Note: the PDK is modified. The flow below ran on ASAP7 with modified .lib files, in which the cells' delays, pin capacitances and power were randomly rescaled. The results are therefore not those of the original ASAP7. The other PDK files (.lef, .gds, wire RC) are unchanged.

$ cat src/rtl/alu_mul_sequencer.sv
// alu_mul_sequencer: iterative shift-and-add multiplier controller producing the low XLEN bits
// of op_a * op_b (RV32M MUL). It borrows the execute-stage ALU for the accumulate step: it
// raises alu_req, drives alu_a/alu_b with ADD, and consumes alu_res on cycles where
// alu_grant is high. Shifting of the multiplicand and multiplier is done locally.
//
// Ports:
//   clk, reset           clock, synchronous active-high reset
//   start, op_a, op_b    request and operands, accepted only while ready=1
//   ready                high in IDLE only
//   done, result, ack    result valid (held until ack), product, consumer acknowledge
//   alu_req, alu_grant   ALU request / grant handshake with the pipeline
//   alu_a, alu_b         ALU operands (prod and mcand while running, zero otherwise)
//   alu_op, alu_mod      ALU operation select, fixed to ADD / 0
//   alu_res              combinational ALU result
module alu_mul_sequencer #(
  parameter int unsigned XLEN       = 32,
  parameter bit          EARLY_EXIT = 1'b1
) (
  input  logic            clk,
  input  logic            reset,
  input  logic            start,
  input  logic [XLEN-1:0] op_a,
  input  logic [XLEN-1:0] op_b,
  output logic            ready,
  output logic            done,
  input  logic            ack,
  output logic [XLEN-1:0] result,
  output logic            alu_req,
  input  logic            alu_grant,
  output logic [XLEN-1:0] alu_a,
  output logic [XLEN-1:0] alu_b,
  output logic [2:0]      alu_op,
  output logic            alu_mod,
  input  logic [XLEN-1:0] alu_res
);

  localparam int unsigned    CntW    = $clog2(XLEN);
  localparam logic [CntW-1:0] CntLast = CntW'(XLEN - 1);
  localparam logic [2:0]     AluAdd  = 3'd0;

  typedef enum logic [1:0] {StIdle, StRun, StDone} state_e;

  state_e            state_q, state_d;
  logic [XLEN-1:0]   prod_q, prod_d;
  logic [XLEN-1:0]   mcand_q, mcand_d;
  logic [XLEN-1:0]   mplier_q, mplier_d;
  logic [CntW-1:0]   cnt_q, cnt_d;
  logic [XLEN-1:0]   result_q, result_d;

  always_comb begin
    state_d  = state_q;
    prod_d   = prod_q;
    mcand_d  = mcand_q;
    mplier_d = mplier_q;
    cnt_d    = cnt_q;
    result_d = result_q;
    unique case (state_q)
      StIdle: begin
        if (start) begin
          prod_d   = '0;
          mcand_d  = op_a;
          mplier_d = op_b;
          cnt_d    = '0;
          if (EARLY_EXIT && (op_b == '0)) begin
            state_d  = StDone;
            result_d = '0;
          end else begin
            state_d = StRun;
          end
        end
      end
      StRun: begin
        // Without a grant every register holds, so stalls never disturb the product.
        if (alu_grant) begin
          if (mplier_q[0]) prod_d = alu_res;
          mcand_d  = mcand_q << 1;
          mplier_d = mplier_q >> 1;
          cnt_d    = cnt_q + 1'b1;
          if ((cnt_q == CntLast) || (EARLY_EXIT && (mplier_d == '0))) begin
            state_d  = StDone;
            result_d = prod_d;
          end
        end
      end
      StDone: begin
        // A start arriving together with ack is deliberately dropped: ready is low here.
        if (ack) state_d = StIdle;
      end
      default: state_d = StIdle;
    endcase
  end

  always_ff @(posedge clk) begin
    if (reset) begin
      state_q  <= StIdle;
      prod_q   <= '0;
      mcand_q  <= '0;
      mplier_q <= '0;
      cnt_q    <= '0;
      result_q <= '0;
    end else begin
      state_q  <= state_d;
      prod_q   <= prod_d;
      mcand_q  <= mcand_d;
      mplier_q <= mplier_d;
      cnt_q    <= cnt_d;
      result_q <= result_d;
    end
  end

  always_comb begin
    ready   = (state_q == StIdle);
    done    = (state_q == StDone);
    alu_req = (state_q == StRun);
    alu_a   = alu_req ? prod_q  : '0;
    alu_b   = alu_req ? mcand_q : '0;
    alu_op  = AluAdd;
    alu_mod = 1'b0;
    result  = result_q;
  end

endmodule

$ cat config.mk
export PLATFORM = asap7
export DESIGN_NAME = alu_mul_sequencer
export DESIGN_NICKNAME = d
export VERILOG_FILES = /design/src/rtl/alu_mul_sequencer.sv
export SDC_FILE = /design/constraint.sdc
export NUM_CORES = 1
export LEC_CHECK = 0
export ABC_AREA = 0
export BUFFER_PORTS_ARGS = -buffer_cell BUFx2_ASAP7_75t_R
export CAP_MARGIN = 10
export CORE_UTILIZATION = 35
export CORNER = TC
export DETAILED_ROUTE_END_ITERATION = 10
export PLACE_DENSITY_LB_ADDON = 0.3
export SLEW_MARGIN = 0
export SYNTH_ARGS = -nofsm -noshare
export SYNTH_HDL_FRONTEND = slang
export SYNTH_SLANG_ARGS = --single-unit
export TC_NLDM_LIB_FILES = /design/modified/asap7sc7p5t_AO_RVT_TT_nldm_211120.lib /design/modified/asap7sc7p5t_INVBUF_RVT_TT_nldm_220122.lib /design/modified/asap7sc7p5t_OA_RVT_TT_nldm_211120.lib /design/modified/asap7sc7p5t_SIMPLE_RVT_TT_nldm_211120.lib /design/modified/asap7sc7p5t_SEQ_RVT_TT_nldm_220123.lib
$ cat constraint.sdc
# times in ps, capacitances in fF
create_clock -name clk -period 198 [get_ports clk]
set_input_delay 19.8 -clock clk [delete_from_list [all_inputs] [get_ports clk]]
set_output_delay 19.8 -clock clk [all_outputs]
set_load 2 [all_outputs]
$ cat asap7_excerpts/config.mk
# From asap7/config.mk (excerpt)
# A value set with ?= is a default, which the design's own settings replace.
export DONT_USE_CELLS          = *x1p*_ASAP7* *xp*_ASAP7*
export DONT_USE_CELLS          += SDF* ICG*
export MIN_ROUTING_LAYER       ?= M2
export MIN_CLK_ROUTING_LAYER   ?= M4
export MAX_ROUTING_LAYER       ?= M7
$ cat asap7_excerpts/tech.lef
# From asap7/lef/asap7_tech_1x_201209.lef (excerpt)
LAYER M1
  TYPE ROUTING ;
  DIRECTION VERTICAL ;
  PITCH 0.036 ;
  WIDTH 0.018 ;
END M1
LAYER M2
  TYPE ROUTING ;
  DIRECTION HORIZONTAL ;
  WIDTH 0.018 ;
  PITCH 0.045 0.036 ;
END M2
LAYER M3
  TYPE ROUTING ;
  DIRECTION VERTICAL ;
  PITCH 0.036 ;
  WIDTH 0.018 ;
END M3
LAYER M4
  TYPE ROUTING ;
  DIRECTION HORIZONTAL ;
  PITCH 0.048 ;
  WIDTH 0.024 ;
END M4
LAYER M5
  TYPE ROUTING ;
  DIRECTION VERTICAL ;
  PITCH 0.048 ;
  WIDTH 0.024 ;
END M5
LAYER M6
  TYPE ROUTING ;
  DIRECTION HORIZONTAL ;
  PITCH 0.064 ;
  WIDTH 0.032 ;
END M6
LAYER M7
  TYPE ROUTING ;
  DIRECTION VERTICAL ;
  PITCH 0.064 ;
  WIDTH 0.032 ;
  TYPE ROUTING ;
  DIRECTION VERTICAL ;
END M7
# From asap7/lef/asap7sc7p5t_28_R_1x_220121a.lef (excerpt)
SITE asap7sc7p5t
  CLASS CORE ;
  SIZE 0.054 BY 0.270 ;
END asap7sc7p5t
$ cat asap7_excerpts/setRC.tcl
# From asap7/setRC.tcl (excerpt)
# Resistance in kohm and capacitance in fF, per um of wire. Final timing uses extracted values instead.
set_layer_rc -layer M2 -resistance 4.62311E-02 -capacitance 1.84542E-01
set_layer_rc -layer M3 -resistance 3.63251E-02 -capacitance 1.53955E-01
set_layer_rc -layer M4 -resistance 2.03083E-02 -capacitance 1.89434E-01
set_layer_rc -layer M5 -resistance 1.93005E-02 -capacitance 1.71593E-01
set_layer_rc -layer M6 -resistance 1.18619E-02 -capacitance 1.76146E-01
set_layer_rc -layer M7 -resistance 1.25311E-02 -capacitance 1.47030E-01
set_wire_rc -signal -resistance 3.23151E-02 -capacitance 1.73323E-01
set_wire_rc -clock -resistance 5.13971E-02 -capacitance 1.44549E-01
$ cat asap7_excerpts/modified/cells.lib
/* modified .lib: these are not the original PDK's values */
/* Excerpt of the modified library that the flow read. Cells: for some kinds of gate, the type with
   the most instances after synthesis (run 1). It also covers part of the worst setup path after
   synthesis (run 1). Delay tables are given for some arcs of that path, cut to the rows and columns
   near its slews and loads. Where several tables fit an arc's edges, the slowest sets its delay;
   tables that set no delay on this path are left out. Further tables are examples, with their first
   few index points only. All files have the units and conditions of the first. Everything else is
   left out. */
/* /design/modified/asap7sc7p5t_AO_RVT_TT_nldm_211120.lib (modified) */
library (asap7sc7p5t_AO_RVT_TT_nldm_211120) {
  delay_model : table_lookup;
  capacitive_load_unit (1,ff);
  leakage_power_unit : "1pW";
  time_unit : "1ps";
  voltage_unit : "1V";
  nom_voltage : 0.7;
  lu_table_template (delay_template_7x7_x1) {
    variable_1 : input_net_transition;
    variable_2 : total_output_net_capacitance;
  }
  cell (AO21x1_ASAP7_75t_R) {
    area : 0.08748;
    leakage_power () {
      value : 92.2131;
    }
    pin (Y) {
      direction : output;
      function : "(A1 * A2) + (B)";
      max_capacitance : 46.08;
      timing () {
        related_pin : "A1";
        timing_sense : positive_unate;
        timing_type : combinational;
        cell_rise (delay_template_7x7_x1) {
          index_1 ("5, 10, 20");
          index_2 ("0.72, 1.44, 2.88");
          values ( \
            "10.4337, 12.4815, 16.2027", \
            "11.127, 13.1738, 16.8916", \
            "12.4004, 14.4495, 18.1748" \
          );
        }
      }
    }
    pin (A1) {
      direction : input;
      capacitance : 0.511543;
    }
    pin (A2) {
      direction : input;
      capacitance : 0.524418;
    }
    pin (B) {
      direction : input;
      capacitance : 0.525078;
    }
  }
}
/* /design/modified/asap7sc7p5t_INVBUF_RVT_TT_nldm_220122.lib (modified) */
library (asap7sc7p5t_INVBUF_RVT_TT_nldm_211120) {
  lu_table_template (delay_template_7x7_x1) {
    variable_1 : input_net_transition;
    variable_2 : total_output_net_capacitance;
  }
  power_lut_template (power_template_7x7_x1) {
    variable_1 : input_transition_time;
    variable_2 : total_output_net_capacitance;
  }
  cell (BUFx2_ASAP7_75t_R) {
    area : 0.0729;
    leakage_power () {
      value : 91.4054;
    }
    pin (Y) {
      direction : output;
      function : "A";
      max_capacitance : 92.16;
      timing () {
        related_pin : "A";
        timing_sense : positive_unate;
        timing_type : combinational;
        cell_fall (delay_template_7x7_x1) {
          index_1 ("20, 40");
          index_2 ("2.88, 5.76");
          values ( \
            "17.9688, 21.4504", \
            "22.3925, 25.9328" \
          );
        }
      }
      internal_power () {
        related_pin : "A";
        rise_power (power_template_7x7_x1) {
          index_1 ("5, 10, 20");
          index_2 ("1.44, 2.88");
          values ( \
            "0.156414, 0.163894", \
            "0.153133, 0.159992", \
            "0.146305, 0.150683" \
          );
        }
      }
    }
    pin (A) {
      direction : input;
      capacitance : 0.518251;
    }
  }
  cell (INVx1_ASAP7_75t_R) {
    area : 0.04374;
    leakage_power () {
      value : 38.3691;
    }
    pin (Y) {
      direction : output;
      function : "!A";
      max_capacitance : 46.08;
      timing () {
        related_pin : "A";
        timing_sense : negative_unate;
        timing_type : combinational;
        cell_rise (delay_template_7x7_x1) {
          index_1 ("5, 10");
          index_2 ("0.72, 1.44, 2.88");
          values ( \
            "5.31851, 7.57776, 11.9931", \
            "6.69851, 8.94424, 13.3309" \
          );
        }
      }
    }
    pin (A) {
      direction : input;
      capacitance : 0.551736;
    }
  }
}
/* /design/modified/asap7sc7p5t_OA_RVT_TT_nldm_211120.lib (modified) */
library (asap7sc7p5t_OA_RVT_TT_nldm_211120) {
  lu_table_template (delay_template_7x7_x1) {
    variable_1 : input_net_transition;
    variable_2 : total_output_net_capacitance;
  }
  power_lut_template (power_template_7x7_x1) {
    variable_1 : input_transition_time;
    variable_2 : total_output_net_capacitance;
  }
  cell (OA211x2_ASAP7_75t_R) {
    area : 0.11664;
    leakage_power () {
      value : 98.2365;
    }
    pin (Y) {
      direction : output;
      function : "(A1 * B * C) + (A2 * B * C)";
      max_capacitance : 92.16;
      internal_power () {
        related_pin : "C";
        when : "(!A1 * A2 * B)";
        rise_power (power_template_7x7_x1) {
          index_1 ("5, 10");
          index_2 ("1.44, 2.88");
          values ( \
            "0.155083, 0.160177", \
            "0.153459, 0.158668" \
          );
        }
      }
    }
    pin (A1) {
      direction : input;
      capacitance : 0.395355;
    }
    pin (A2) {
      direction : input;
      capacitance : 0.418695;
    }
    pin (B) {
      direction : input;
      capacitance : 0.318988;
    }
    pin (C) {
      direction : input;
      capacitance : 0.327608;
    }
  }
  cell (OAI22x1_ASAP7_75t_R) {
    area : 0.1458;
    pin (Y) {
      direction : output;
      function : "(!A1 * !A2) + (!B1 * !B2)";
      max_capacitance : 46.08;
      timing () {
        related_pin : "B1";
        timing_sense : negative_unate;
        timing_type : combinational;
        when : "(A1 * !A2 * !B2)";
        cell_fall (delay_template_7x7_x1) {
          index_1 ("5, 10, 20");
          index_2 ("1.44, 2.88, 5.76, 11.52");
          values ( \
            "6.75433, 9.15176, 13.9122, 23.4017", \
            "7.48966, 9.89822, 14.6701, 24.1401", \
            "8.87574, 11.3212, 16.0959, 25.5967" \
          );
        }
      }
    }
    pin (A1) {
      direction : input;
      capacitance : 0.866919;
    }
    pin (A2) {
      direction : input;
      capacitance : 0.978642;
    }
    pin (B1) {
      direction : input;
      capacitance : 0.792786;
    }
    pin (B2) {
      direction : input;
      capacitance : 0.90865;
    }
  }
}
/* /design/modified/asap7sc7p5t_SIMPLE_RVT_TT_nldm_211120.lib (modified) */
library (asap7sc7p5t_SIMPLE_RVT_TT_nldm_211120) {
  lu_table_template (delay_template_7x7_x1) {
    variable_1 : input_net_transition;
    variable_2 : total_output_net_capacitance;
  }
  cell (AND2x2_ASAP7_75t_R) {
    area : 0.08748;
    leakage_power () {
      value : 68.9016;
    }
    pin (Y) {
      direction : output;
      function : "(A * B)";
      max_capacitance : 92.16;
    }
    pin (A) {
      direction : input;
      capacitance : 0.517159;
    }
    pin (B) {
      direction : input;
      capacitance : 0.563165;
    }
  }
  cell (AND4x1_ASAP7_75t_R) {
    area : 0.10206;
    pin (Y) {
      direction : output;
      function : "(A * B * C * D)";
      max_capacitance : 46.08;
      timing () {
        related_pin : "C";
        timing_sense : positive_unate;
        timing_type : combinational;
        cell_rise (delay_template_7x7_x1) {
          index_1 ("10, 20");
          index_2 ("0.72, 1.44");
          values ( \
            "20.1998, 22.9797", \
            "21.4218, 24.2001" \
          );
        }
      }
    }
    pin (A) {
      direction : input;
      capacitance : 0.636243;
    }
    pin (B) {
      direction : input;
      capacitance : 0.591197;
    }
    pin (C) {
      direction : input;
      capacitance : 0.587755;
    }
    pin (D) {
      direction : input;
      capacitance : 0.607524;
    }
  }
  cell (NAND2x1_ASAP7_75t_R) {
    area : 0.08748;
    leakage_power () {
      value : 58.3907;
    }
    pin (Y) {
      direction : output;
      function : "(!A) + (!B)";
      max_capacitance : 46.08;
      timing () {
        related_pin : "A";
        timing_sense : negative_unate;
        timing_type : combinational;
        cell_rise (delay_template_7x7_x1) {
          index_1 ("5, 10, 20");
          index_2 ("0.72, 1.44");
          values ( \
            "6.22626, 8.00478", \
            "7.2555, 9.0924", \
            "9.45042, 11.2527" \
          );
        }
      }
    }
    pin (A) {
      direction : input;
      capacitance : 0.910968;
    }
    pin (B) {
      direction : input;
      capacitance : 0.911105;
    }
  }
  cell (NOR2x1_ASAP7_75t_R) {
    area : 0.08748;
    leakage_power () {
      value : 36.1076;
    }
    pin (Y) {
      direction : output;
      function : "(!A * !B)";
      max_capacitance : 46.08;
      timing () {
        related_pin : "A";
        timing_sense : negative_unate;
        timing_type : combinational;
        cell_rise (delay_template_7x7_x1) {
          index_1 ("5, 10");
          index_2 ("0.72, 1.44, 2.88");
          values ( \
            "5.22283, 6.80169, 9.91205", \
            "6.06898, 7.66029, 10.7868" \
          );
        }
      }
    }
    pin (A) {
      direction : input;
      capacitance : 1.04141;
    }
    pin (B) {
      direction : input;
      capacitance : 1.05787;
    }
  }
  cell (OR5x1_ASAP7_75t_R) {
    area : 0.11664;
    leakage_power () {
      value : 43.0204;
    }
    pin (Y) {
      direction : output;
      function : "(A) + (B) + (C) + (D) + (E)";
      max_capacitance : 46.08;
      timing () {
        related_pin : "D";
        timing_sense : positive_unate;
        timing_type : combinational;
        cell_fall (delay_template_7x7_x1) {
          index_1 ("5, 10, 20, 40");
          index_2 ("0.72, 1.44, 2.88");
          values ( \
            "26.8145, 29.5269, 33.8972", \
            "27.4955, 30.2218, 34.5741", \
            "28.7081, 31.4236, 35.7909", \
            "30.8377, 33.5611, 37.9156" \
          );
        }
      }
    }
    pin (A) {
      direction : input;
      capacitance : 0.470162;
    }
    pin (B) {
      direction : input;
      capacitance : 0.427397;
    }
    pin (C) {
      direction : input;
      capacitance : 0.425885;
    }
    pin (D) {
      direction : input;
      capacitance : 0.426459;
    }
    pin (E) {
      direction : input;
      capacitance : 0.460409;
    }
  }
  cell (TIELOx1_ASAP7_75t_R) {
    area : 0.04374;
    leakage_power () {
      value : 0.562901;
    }
    pin (L) {
      direction : output;
      function : "0";
    }
  }
  cell (XOR2x2_ASAP7_75t_R) {
    area : 0.16038;
    leakage_power () {
      value : 136.398;
    }
    pin (Y) {
      direction : output;
      function : "(A * !B) + (!A * B)";
      max_capacitance : 92.16;
      timing () {
        related_pin : "A";
        timing_sense : positive_unate;
        timing_type : combinational;
        when : "!B";
        cell_rise (delay_template_7x7_x1) {
          index_1 ("5, 10");
          index_2 ("1.44, 2.88, 5.76");
          values ( \
            "11.4227, 13.3599, 16.68", \
            "12.0209, 13.9568, 17.2768" \
          );
        }
      }
    }
    pin (A) {
      direction : input;
      capacitance : 0.819545;
    }
    pin (B) {
      direction : input;
      capacitance : 0.865108;
    }
  }
}
/* /design/modified/asap7sc7p5t_SEQ_RVT_TT_nldm_220123.lib (modified) */
library (asap7sc7p5t_SEQ_RVT_TT_nldm_220123) {
  lu_table_template (delay_template_7x7) {
    variable_1 : input_net_transition;
    variable_2 : total_output_net_capacitance;
  }
  power_lut_template (passive_power_template_7x1) {
    variable_1 : input_transition_time;
  }
  cell (DFFHQNx1_ASAP7_75t_R) {
    area : 0.2916;
    leakage_power () {
      value : 167.708;
    }
    pin (QN) {
      direction : output;
      function : "IQN";
      max_capacitance : 46.08;
      timing () {
        related_pin : "CLK";
        timing_sense : non_unate;
        timing_type : rising_edge;
        cell_rise (delay_template_7x7) {
          index_1 ("5, 10");
          index_2 ("1.44, 2.88");
          values ( \
            "39.854, 45.9651", \
            "41.1871, 47.2994" \
          );
        }
      }
    }
    pin (CLK) {
      direction : input;
      capacitance : 0.446252;
      internal_power () {
        when : "(!D * !QN)";
        fall_power (passive_power_template_7x1) {
          index_1 ("5, 10");
          values ( \
            "0.482023, 0.47914" \
          );
        }
      }
    }
    pin (D) {
      direction : input;
      capacitance : 0.525293;
    }
    ff (IQN,IQNN) {
      clocked_on : "CLK";
      next_state : "!D";
    }
  }
}
# results with the modified .lib
-- Word level (Yosys, flattened, before mapping)
Index checks and enable logic that the tools add are counted.
- word-level logic and storage cells: 49
- register bits: 135
- output and inout port bits: 103
- mux-type cells: 26
- reductions and logical operators: 8
- $add $sub $neg: 1
- equality and inequality tests: 8
- operator list (operator ; number):
    $mux 32 ; 13
    $pmux 32 s2 ; 4
    $logic_not 32->1 ; 2
    $mux 2 ; 5
    $mux 5 ; 2
    $pmux 5 s2 ; 1
    $ne 2x1->1 const B ; 4
    $pmux 2 s3 ; 1
    $add 5x1->5 const B ; 1
    $eq 5x5->1 const B ; 1
    $reduce_and 5->1 ; 1
    $reduce_and 4->1 ; 1
    $reduce_and 3->1 ; 1
    $eq 2x1->1 const B ; 1
    $eq 2x2->1 const B ; 1
    $logic_not 2->1 ; 1
    $ne 2x2->1 const B ; 1
    $reduce_bool 2->1 ; 1
    $logic_or 1x1->1 ; 1

-- Longest topological paths before layout
Gate-level depths: netlist (run 1).
- depth in word-level cells: 5
- gate-level depth with buffers: 8
- depth with buffers taken out: 6

-- Least setup slack after synthesis (run 1)
OpenSTA, ideal clock, no wires.
- kind: register -> register
- from: register mplier_q[29]
- to: register result_q[22] (netlist: result[22])
- data arrival time: 172.4 ps
- required time: 185.8 ps
- setup slack: 13.3 ps
- cell stages (with the launch flop): 8
- clock period less this slack: 184.7 ps
- path through: DFFHQNx1 > AND4x1 > AND5x1 > AND4x1 > OAI22x1 > BUFx2 > OR5x1 > OAI21x1
- longest elaborated chain between the ends: 4
- RTL lines (what ; RTL line ; RTL):
    from (decl) ; 46 ; logic [XLEN-1:0] mplier_q, mplier_d;
    from (signal assigned) ; 105 ; mplier_q <= mplier_d;
    $logic_not 32->1 ; 79 ; if ((cnt_q == CntLast) || (EARLY_EXIT && (mplier_d == '0))) begin
    $logic_or 1x1->1 ; 79 ;
    $ne 2x1->1 (no line) ; - ;
    $reduce_and 5->1 (no line) ; - ;
    to (signal assigned) ; 107 ; result_q <= result_d;
    to (decl) ; 48 ; logic [XLEN-1:0] result_q, result_d;
Every way passes these cells.
A chain may end at the register's enable or synchronous reset.

-- Worst setup path after layout (run 1)
- from: register state_q[0]
- to: output port alu_b[29]
- longest elaborated chain between the ends: 2
- RTL lines (what ; RTL line ; RTL):
    from (decl) ; 43 ; state_e state_q, state_d;
    from (signal assigned) ; 95 ; state_q <= StIdle;
    from (signal assigned) ; 102 ; state_q <= state_d;
    $eq 2x1->1 ; 114 ; alu_req = (state_q == StRun);
    $mux 32 ; 116 ; alu_b = alu_req ? mcand_q : '0;
    to (decl) ; 31 ; output logic [XLEN-1:0] alu_b,
Every way passes these cells.

-- The excerpt's cells in the synthesized netlist (run 1)
- cells by type (library cell ; number ; total area (µm²)):
    BUFx2 ; 146 ; 10.643
    DFFHQNx1 ; 135 ; 39.366
    INVx1 ; 104 ; 4.549
    AO21x1 ; 98 ; 8.573
    OA211x2 ; 94 ; 10.964
    NAND2x1 ; 64 ; 5.599
    AND2x2 ; 40 ; 3.499
    OR5x1 ; 36 ; 4.199
    NOR2x1 ; 35 ; 3.062
    AND4x1 ; 8 ; 0.816
    XOR2x2 ; 1 ; 0.160
    OAI22x1 ; 1 ; 0.146
    TIELOx1 ; 1 ; 0.044
    types not in the excerpt (11) ; 156 ; 17.919
    all cells ; 919 ; 109.540

-- Slew, load and delay along the worst setup path after synthesis (run 1)
OpenSTA, ideal clock, no wires.
- kind: register -> register
- launch clock arrival: 0.0 ps
- arcs (library cell ; timing arc ; transitions ; input transition (ps) ; fanout ; output load (fF) ; cell delay (ps) ; arrival at the output (ps)):
    DFFHQNx1 ; CLK->QN ; rise->rise ; 0.0 ; 3 ; 1.75 ; 39.8 ; 39.8
    AND4x1 ; D->Y ; rise->rise ; 21.1 ; 1 ; 0.54 ; 20.9 ; 60.7
    AND5x1 ; E->Y ; rise->rise ; 8.8 ; 1 ; 0.59 ; 27.0 ; 87.7
    AND4x1 ; C->Y ; rise->rise ; 10.5 ; 1 ; 0.79 ; 20.5 ; 108.2
    OAI22x1 ; B1->Y ; rise->fall ; 10.2 ; 7 ; 3.64 ; 11.2 ; 119.4
    BUFx2 ; A->Y ; fall->fall ; 20.2 ; 10 ; 4.36 ; 19.8 ; 139.2
    OR5x1 ; D->Y ; fall->fall ; 12.9 ; 1 ; 1.01 ; 29.0 ; 168.1
    OAI21x1 ; B->Y ; fall->rise ; 11.0 ; 1 ; 0.53 ; 4.3 ; 172.4
- data arrival time: 172.4 ps
- required time: 185.8 ps
- setup slack: 13.3 ps

# results with the modified .lib
==> results of run 1 <==
==> layout by cell type, fill, tap and decap left out, types with 21 or more instances in the layout <==
cell type,count
AND3x1,36
BUFx10,21
BUFx6f,25
OAI21x1,33
OA211x2,94
AO21x1,98
BUFx3,66
AND2x2,39
NAND2x1,63
OR5x1,36
INVx1,103
OR2x2,33
DFFHQNx1,135
AOI211x1,33
NOR2x1,22
BUFx2,269
==> registers in the layout, indices dropped and copies added, names as in the netlist <==
signal,count
state_q,2
prod_q,32
result,32
cnt_q,5
mplier_q,32
mcand_q,32
==> power by group <==
group / leakage, nW / switching, mW / internal, mW
registers: 22.1 / 0.0710 / 0.842
clock network: 6.09 / 0.328 / 0.542
logic: 62.1 / 0.491 / 0.465
==> layout make-up <==
cell class                      count  area [um^2]
Tap cell                          130         3.79
Clock buffer                       26         5.64
Clock inverter                      4        0.394
Fill cell                        1560          169
Tie cell                            4        0.175
Timing Repair Buffer              370         31.1
Sequential cell                   135         39.4
Multi-Input combinational cell    529         55.4
Inverter                          105         4.64
==> kinds of logic (layout without fill, tap and decap cells) <==
family / Yosys count / after routing / synth area share [%]
other: 1 / 4 / 0.0399
and+or+nand+nor: 263 / 263 / 22.2
AOI/OAI and AO/OA: 265 / 265 / 27.3
DFF: 135 / 135 / 35.9
xor gates and xnor gates: 1 / 1 / 0.146
buffers and inverters: 254 / 505 / 14.3
==> metrics by stage <==
step,total power [mW],instances
6_report,2.74,1303
5_1_grt,2.83,1303
4_1_cts,2.69,1289
3_5_place_dp,1.76,1154
3_3_place_gp,1.76,1154
2_1_floorplan,1.64,922
==> layer usage <==
metal  track usage (%)  up-vias
M2                19.7     4703
M5                2.03        0
M4                3.19       98
M7                   0        -
M3                16.0      503
M6                   0        0
M1                   -     3572
==> critical path, delay by kind of cell (launching register included) <==
kind | cells | cell delay, ps
flops | 1 | 43
simple gates | 2 | 16
buf+inv | 5 | 60
==> how the worst max path moves through the flow <==
stage	start	to	slack, ps
floorplan	mplier_q[29]$_SDFFE_PP0P_	result[22]$_SDFFE_PP0P_	13
global placement	mplier_q[28]$_SDFFE_PP0P_	result[24]$_SDFFE_PP0P_	9
detailed placement	mplier_q[28]$_SDFFE_PP0P_	result[29]$_SDFFE_PP0P_	6
CTS	state_q[0]$_SDFFE_PP0P_	alu_b[1]	-1
global route	state_q[0]$_SDFFE_PP0P_	alu_b[26]	-7
finish	state_q[0]$_SDFFE_PP0P_	alu_b[29]	-0.5
==> repair_timing <==
| item | 4_1_cts | 5_1_grt |
|---|---|---|
| pin swaps | 2 | 2 |
| gates cloned | 2 | 3 |
| gates resized for setup | 20 | 62 |
| setup endpoints to repair | 57 | 60 |
| setup buffers | 8 | 7 |
| endpoints found under the hold margin | 94 | 4 |
| hold buffers | 95 | 4 |
==> impl_metrics.toml, run 1 <==
[routing]
drtIter0Drc = 199
wirelength_um = 2750
vias = 8876
m2_length_um = 1150
via_per_inst = 6.81
ant_nets = 0
wl_m3_um = 1260
drt-pass1-iter-count = 3
post-route-drc-count = 0
top_layer = "M5"
dr_wl_m4_um = 267
wire_per_inst_um = 2.11

[timing]
maxSlewHeadroom_pct = 73.7
hold_viol = 0
period_share_pct = 100
rsz0062_at_grt = "yes"
fmax_mhz = 5040
fin_tns_setup_ps = -0.992
period_minus_slack_ps = 199
setup_ws_ps = -0.509
finalSetupViolCount = 2
clock_skew_ps = 3.97
hold-worst-slack_ps = 0.826
slew_violations = 0
worstMarginPinSlew_ps = 84.0

[global_routing]
track_usage_pct = 8.36
grt_first_pass_wirelength_um = 4190
grt_max_degree = 55
grt_pass1_vias = 8398
gr-total-overflow = 0

[placement]
place.gp.congestion = 0.551
placed_cell_area_um2 = 122
portBuffers = 199
hpwlAfterDp_um = 1840
dpl_worst_slack_ps = 5.68

[clocking]
root_buffer = "BUFx4"
cts_tree = "done"
htree_levels = 4
clock_latency_ps = 53
cts.clk_slew.worst_paths_ps = 11
cts_sinks = 135
cts_buffers = 17
ctsLongestPathBuffers = 2

[finish]
post-route-util_pct = 45.4
nNetsFinal = 1263
drive_gt1_share_pct = 50.2
design_area_um2 = 141
num_antenna_cells = 0
syn_to_final_growth_pct = 28.3

[synthesis]
yosys.area.top_type_share_pct = 35.9
synth_top_flop_cell = "DFFHQNx1"
yosysMostFrequentCell = "BUFx2"
synthCells = 919
synth_seq_area_share_pct = 35.9
ys_ff_latch = 135
post-synth-top-area-cell = "DFFHQNx1"
synthArstFlopShare_pct = 0
synth_warnings = 1
syn_area_per_cell_um2 = 0.119
synth_area_um2 = 110
synthTopCellsByCount = "BUFx2, DFFHQNx1, INVx1"
ys_types = 24
synthTopCellsByArea = "DFFHQNx1, OA211x2, BUFx2"

[floorplanning]
fp.dieH_um = 19.7
die_x_um = 19.7
die-area_um2 = 388
io_pins = 204
start_util_pct = 35.3
core_area_um2 = 310
row_count = 65

[setup_path]
worst-setup-path-type = "reg2out"
r2r_slack_ps = 4
crit_top_cell = "BUFx6f"
cp_cell_sequence = "INVx2, NAND2x1, BUFx6f, BUFx6f, BUFx12f, NOR2x1, BUFx3"
end_kind = "output pin"
crit_path_top_delay_cell = "DFFHQNx1"
reg2reg_to = "result[27]$_SDFFE_PP0P_"
arrival_ps = 179
r2r_cells = 7
worstPathRequired_ps = 178
path_max_fanout = 11
start_kind = "flip-flop"
slowest_delay_ps = 43
r2r-start = "mplier_q[27]$_SDFFE_PP0P_"

[min_path]
worstHoldPathCells = 5
hp-start = "alu_res[18]"
hp-class = "in2reg"
hold_path_end = "result[18]$_SDFFE_PP0P_"

[job]
maxCapViolCount = 0

[power]
ir_worst_vdd_mv = 6.86
p_leak_nw = 90.3
power_density_nw_per_um2 = 19500

[status]
violations = "negative setup slack"
status = "finished, violations left"
Note: power is estimated with default switching activity, not from simulation.
==> run 2: changes to the inputs <==
--- a/config.mk
+++ b/config.mk
@@ -8,7 +8,7 @@
 export ABC_AREA = 0
 export BUFFER_PORTS_ARGS = -buffer_cell BUFx2_ASAP7_75t_R
 export CAP_MARGIN = 10
-export CORE_UTILIZATION = 35
+export CORE_UTILIZATION = 55
 export CORNER = TC
 export DETAILED_ROUTE_END_ITERATION = 10
 export PLACE_DENSITY_LB_ADDON = 0.3
# results with the modified .lib
==> run 2 against run 1 <==
The flow still finishes with violations (negative setup slack); first-iteration DRC count increased by 49%; sequential cell count unchanged; setup slack improved by 0.15 ps; critical endpoint is now state_q[1]$_SDFFE_PP0P_; largest cell class unchanged; highest routed layer unchanged.
==> impl_metrics.toml, run 2 (synthesized netlist as in run 1, its figures left out) <==
[setup_path]
worstPathRequired_ps = 239
path_max_fanout = 33
worst-setup-path-type = "reg2reg"
arrival_ps = 239
end_kind = "flip-flop"
start_kind = "flip-flop"

[clocking]
cts.clk_slew.worst_paths_ps = 10
root_buffer = "BUFx4"
htree_levels = 4
cts_tree = "done"
ctsLongestPathBuffers = 2
cts_buffers = 17
clock_latency_ps = 53
cts_sinks = 135

[timing]
slew_violations = 0
maxSlewHeadroom_pct = 76.5
setup_ws_ps = -0.359
period_share_pct = 100
rsz0062_at_grt = "yes"
hold_viol = 0
fmax_mhz = 5040
worstMarginPinSlew_ps = 75.3
finalSetupViolCount = 1
clock_skew_ps = 4.35
period_minus_slack_ps = 198

[routing]
wire_per_inst_um = 2.02
wirelength_um = 2570
wl_m3_um = 1220
post-route-drc-count = 0
vias = 8894
dr_wl_m4_um = 298
via_per_inst = 7.02
drt-pass1-iter-count = 5
m2_length_um = 938
ant_nets = 0
drtIter0Drc = 296

[status]
status = "finished, violations left"
violations = "negative setup slack"

[floorplanning]
io_pins = 204
row_count = 51
start_util_pct = 56.7
die_x_um = 16.1
core_area_um2 = 193
die-area_um2 = 260
fp.dieH_um = 16.1

[power]
p_total_mw = 2.67
p_leak_nw = 88.0
ir_worst_vdd_mv = 6.97
power_density_nw_per_um2 = 19400

[placement]
portBuffers = 199
dpl_worst_slack_ps = 4.84
hpwlAfterDp_um = 1620
place.gp.congestion = 0.552

[finish]
num_antenna_cells = 0
final_common_cell = "BUFx2"
final_cell_mix = "BUFx2, DFFHQNx1, INVx1"
post-route-util_pct = 71.3
drive_gt1_share_pct = 49.1
syn_to_final_growth_pct = 25.8
nNetsFinal = 1253

[job]
maxCapViolCount = 0

[global_routing]
grt_max_degree = 45
track_usage_pct = 11.6
grt_pass1_vias = 8463
grt_first_pass_wirelength_um = 4000
gr-total-overflow = 0

[min_path]
hp-class = "in2reg"
run 2: per-stage QoR:
step	setup TNS (ps)	hold WS, ps	cells	area, um^2
finish	-0.359	1.97	1267	138
global placement	0	41.9	1117	121
CTS	-58.7	0.0684	1255	135
floorplan	0	31.7	922	110
global route	-90.5	0.0378	1267	138
detailed placement	0	42.2	1117	121
run 2: timing repair:
| item | in CTS | in global routing |
|---|---|---|
| pin swaps | 0 | 4 |
| setup buffers | 4 | 6 |
| setup endpoints to repair | 57 | 134 |
| hold buffers | 99 | 1 |
| hold endpoints to repair | 97 | 1 |
| cloned | 3 | 5 |
| gates resized for setup | 18 | 43 |
run 2: power by group:
group | switching, mW | total, mW | internal [mW]
sequential | 0.0686 | 0.912 | 0.843
combinational | 0.480 | 0.926 | 0.446
clock | 0.304 | 0.834 | 0.531
run 2: path summary, 6_finish.rpt:
path	from	to	slack, ps	depth (start not counted)
max	mplier_q[23]$_SDFFE_PP0P_	state_q[1]$_SDFFE_PP0P_	-0.4	7
min	op_b[10]	mplier_q[10]$_SDFFE_PP0P_	2	5
max reg2reg	mplier_q[23]$_SDFFE_PP0P_	state_q[1]$_SDFFE_PP0P_	-0.4	7
min reg2reg	mplier_q[1]$_SDFFE_PP0P_	mplier_q[1]$_SDFFE_PP0P_	43	1
run 2: routing by layer:
metal  up-vias  share of wire [%]  track usage [%]
M6           0                  0                0
M1        3555                  -                -
M5           0                4.1             3.74
M7           -                  0                0
M2        4601                 37             26.6
M4         125                 12             4.35
M3         613                 48             22.4
run 2: critical path: stages, from the launching register on:
cell	delay, ps
DFFHQNx1	44
AND4x1	21
AND5x1	28
AND4x1	22
OAI22x1	13
AOI211x1	16
BUFx24	21
OA21x2	15
run 2: layout make-up:
class | count | area (um^2)
clock buffers | 30 | 5.74
clock inverters | 2 | 0.146
fillers | 946 | 55.5
inverters | 105 | 4.65
multi-input cells | 530 | 54.9
flip-flops and latches | 135 | 39.4
well taps | 102 | 2.97
tie cells | 4 | 0.175
repair buffers | 359 | 29.8
==> run 3: changes to the inputs <==
--- a/config.mk
+++ b/config.mk
@@ -8,10 +8,12 @@
 export ABC_AREA = 0
 export BUFFER_PORTS_ARGS = -buffer_cell BUFx2_ASAP7_75t_R
 export CAP_MARGIN = 10
-export CORE_UTILIZATION = 55
+export CORE_UTILIZATION = 59
 export CORNER = TC
+export CTS_CLUSTER_DIAMETER = 30
 export DETAILED_ROUTE_END_ITERATION = 10
 export PLACE_DENSITY_LB_ADDON = 0.3
+export REMOVE_ABC_BUFFERS = 1
 export SLEW_MARGIN = 0
 export SYNTH_ARGS = -nofsm -noshare
 export SYNTH_HDL_FRONTEND = slang
==> constraint.sdc (replaced) <==
# times in ps, capacitances in fF
create_clock -name clk -period 235 [get_ports clk]
set_input_delay 23.5 -clock clk [delete_from_list [all_inputs] [get_ports clk]]
set_output_delay 23.5 -clock clk [all_outputs]
set_load 2 [all_outputs]
# results with the modified .lib
==> run 3 against run 2 <==
The run still ends with negative setup slack unresolved; final area is 4.8% lower; clock power shrank 14%; total power decreased by 18%; sequential cell count did not move; non-clock buffer count decreased by 64; via count fell by 1.9%; critical path type unchanged; critical endpoint is now mcand_q[0]$_SDFFE_PP0P_.
==> impl_metrics.toml, run 3 (synthesized netlist as in run 1, its figures left out) <==
[routing]
ant_nets = 0
drt-pass1-iter-count = 4
wire_per_inst_um = 2.04
drtIter0Drc = 270
via_per_inst = 7.27
wirelength_um = 2450
vias = 8724
post-route-drc-count = 0

[global_routing]
grt-busiest-layer = "M2"
grt_first_pass_wirelength_um = 3810
grt_pass1_vias = 8055
grt_use_m2_pct = 27.0
grtUsagem3_pct = 22.6
gr-total-overflow = 0
track_usage_pct = 11.8
grt_max_degree = 127
use_m4_pct = 3.94

[power]
p_int_mw = 1.50
p_total_mw = 2.20
power_switching_mw = 0.702
clock_power_share_pct = 32.5
swShare_pct = 31.9
ir_worst_vdd_mv = 6.28
p_seq_share_pct = 35.1
power_density_nw_per_um2 = 16800
power_frac_comb_pct = 32.4
p_leak_nw = 80.5

[timing]
hold_viol = 0
maxSlewHeadroom_pct = 49.7
period_minus_slack_ps = 237
setup_ws_ps = -1.54
fmax_mhz = 4230
worstMarginPinSlew_ps = 161
slew_violations = 0
clock_skew_ps = 3.67
finalSetupViolCount = 1
hold-worst-slack_ps = 3.36
fin_tns_setup_ps = -1.54
period_share_pct = 101
rsz0062_at_grt = "no"

[setup_path]
worstPathRequired_ps = 277
worst-path-buf-inv = 3
worst-setup-path-type = "reg2reg"
critPathTopFamily = "buffers and inverters"
path_max_fanout = 116
crit_path_top_delay_cell = "DFFHQNx1"
slowest_delay_ps = 45
start_kind = "flip-flop"
end_kind = "flip-flop"
cp_cell_sequence = "BUFx3, AND2x2, AO21x1, NAND2x1, BUFx10, AO32x1, BUFx2, AND2x2"
crit_top_cell = "AND2x2"
arrival_ps = 278

[floorplanning]
die-area_um2 = 244
fp.dieH_um = 15.6
io_pins = 204
start_util_pct = 59.9
die_x_um = 15.6
core_area_um2 = 183
row_count = 50

[finish]
nNetsFinal = 1188
layout.cells.non_filler = 1200
num_antenna_cells = 0
design_area_um2 = 131
syn_to_final_growth_pct = 19.8
fillers = 911
final_cell_mix = "BUFx2, DFFHQNx1, INVx1"
final_common_cell = "BUFx2"
drive_gt1_share_pct = 46.2
post-route-util_pct = 71.7

[status]
violations = "negative setup slack"
status = "finished, violations left"

[clocking]
root_buffer = "BUFx4"
htree_levels = 4
cts.clk_slew.worst_paths_ps = 9
cts_buffers = 17
cts_sinks = 135
clock_latency_ps = 53
ctsLongestPathBuffers = 2
cts_tree = "done"

[placement]
dp.cells = 1092
dpl_worst_slack_ps = 28.6
portBuffers = 199
place.gp.congestion = 0.543
placed_cell_area_um2 = 118
hpwlAfterDp_um = 1560

[job]
maxCapViolCount = 0

[min_path]
hp-class = "in2reg"
-- run 3: final cells by class --
cell class	instances	area, um^2	share of cell area [%]
clock buffers	31	5.90	4.50
multi-input cells	529	54.9	41.9
tie cells	4	0.175	0.133
inverters	105	4.62	3.52
repair buffers	295	23.2	17.7
well taps	100	2.92	2.22
clock inverters	1	0.0729	0.0556
flip-flops and latches	135	39.4	30.0
-- run 3: layer usage --
layer  share of wire, %  wire [um]  vias to the layer above
M1                    -          -                     3424
M2                   35        861                     4551
M3                   48       1170                      617
M4                   13        318                      132
M5                  4.3        106                        0
M6                    0          0                        0
M7                    0          0                        -
-- run 3: worst reg2reg max path, stage by stage, from the launching register on --
cell and delay (ps):
DFFHQNx1 45, BUFx3 17, AND2x2 13, AO21x1 19, NAND2x1 11, BUFx10 25, AO32x1 74, BUFx2 12
AND2x2 12
-- run 3: repair_timing --
| action | CTS | global route |
|---|---|---|
| endpoints found under the setup margin | 27 | 33 |
| resized for setup | 5 | 12 |
| setup buffers | 1 | 5 |
| endpoints found under the hold margin | 67 | 0 |
| hold buffers | 68 | 0 |
| pin swaps | 0 | 2 |
| cloned | 0 | 2 |
-- run 3: path summary, 6_finish.rpt --
| path | startpoint | end | slack, ps | cells past startpoint |
|---|---|---|---|---|
| max reg2reg | state_q[0]$_SDFFE_PP0P_ | mcand_q[0]$_SDFFE_PP0P_ | -2 | 8 |
| min | alu_res[29] | result[29]$_SDFFE_PP0P_ | 3 | 5 |
| max | state_q[0]$_SDFFE_PP0P_ | mcand_q[0]$_SDFFE_PP0P_ | -2 | 8 |
| min reg2reg | mplier_q[22]$_SDFFE_PP0P_ | mplier_q[22]$_SDFFE_PP0P_ | 42 | 1 |
-- run 3: power groups by stage --
stage / clock network [mW] / registers, mW / logic [mW]
after floorplan: 0 / 0.788 / 0.503
after global placement: 0 / 0.779 / 0.651
after detailed placement: 0 / 0.779 / 0.654
after CTS: 0.720 / 0.769 / 0.680
after global routing: 0.742 / 0.776 / 0.750
final: 0.715 / 0.772 / 0.712
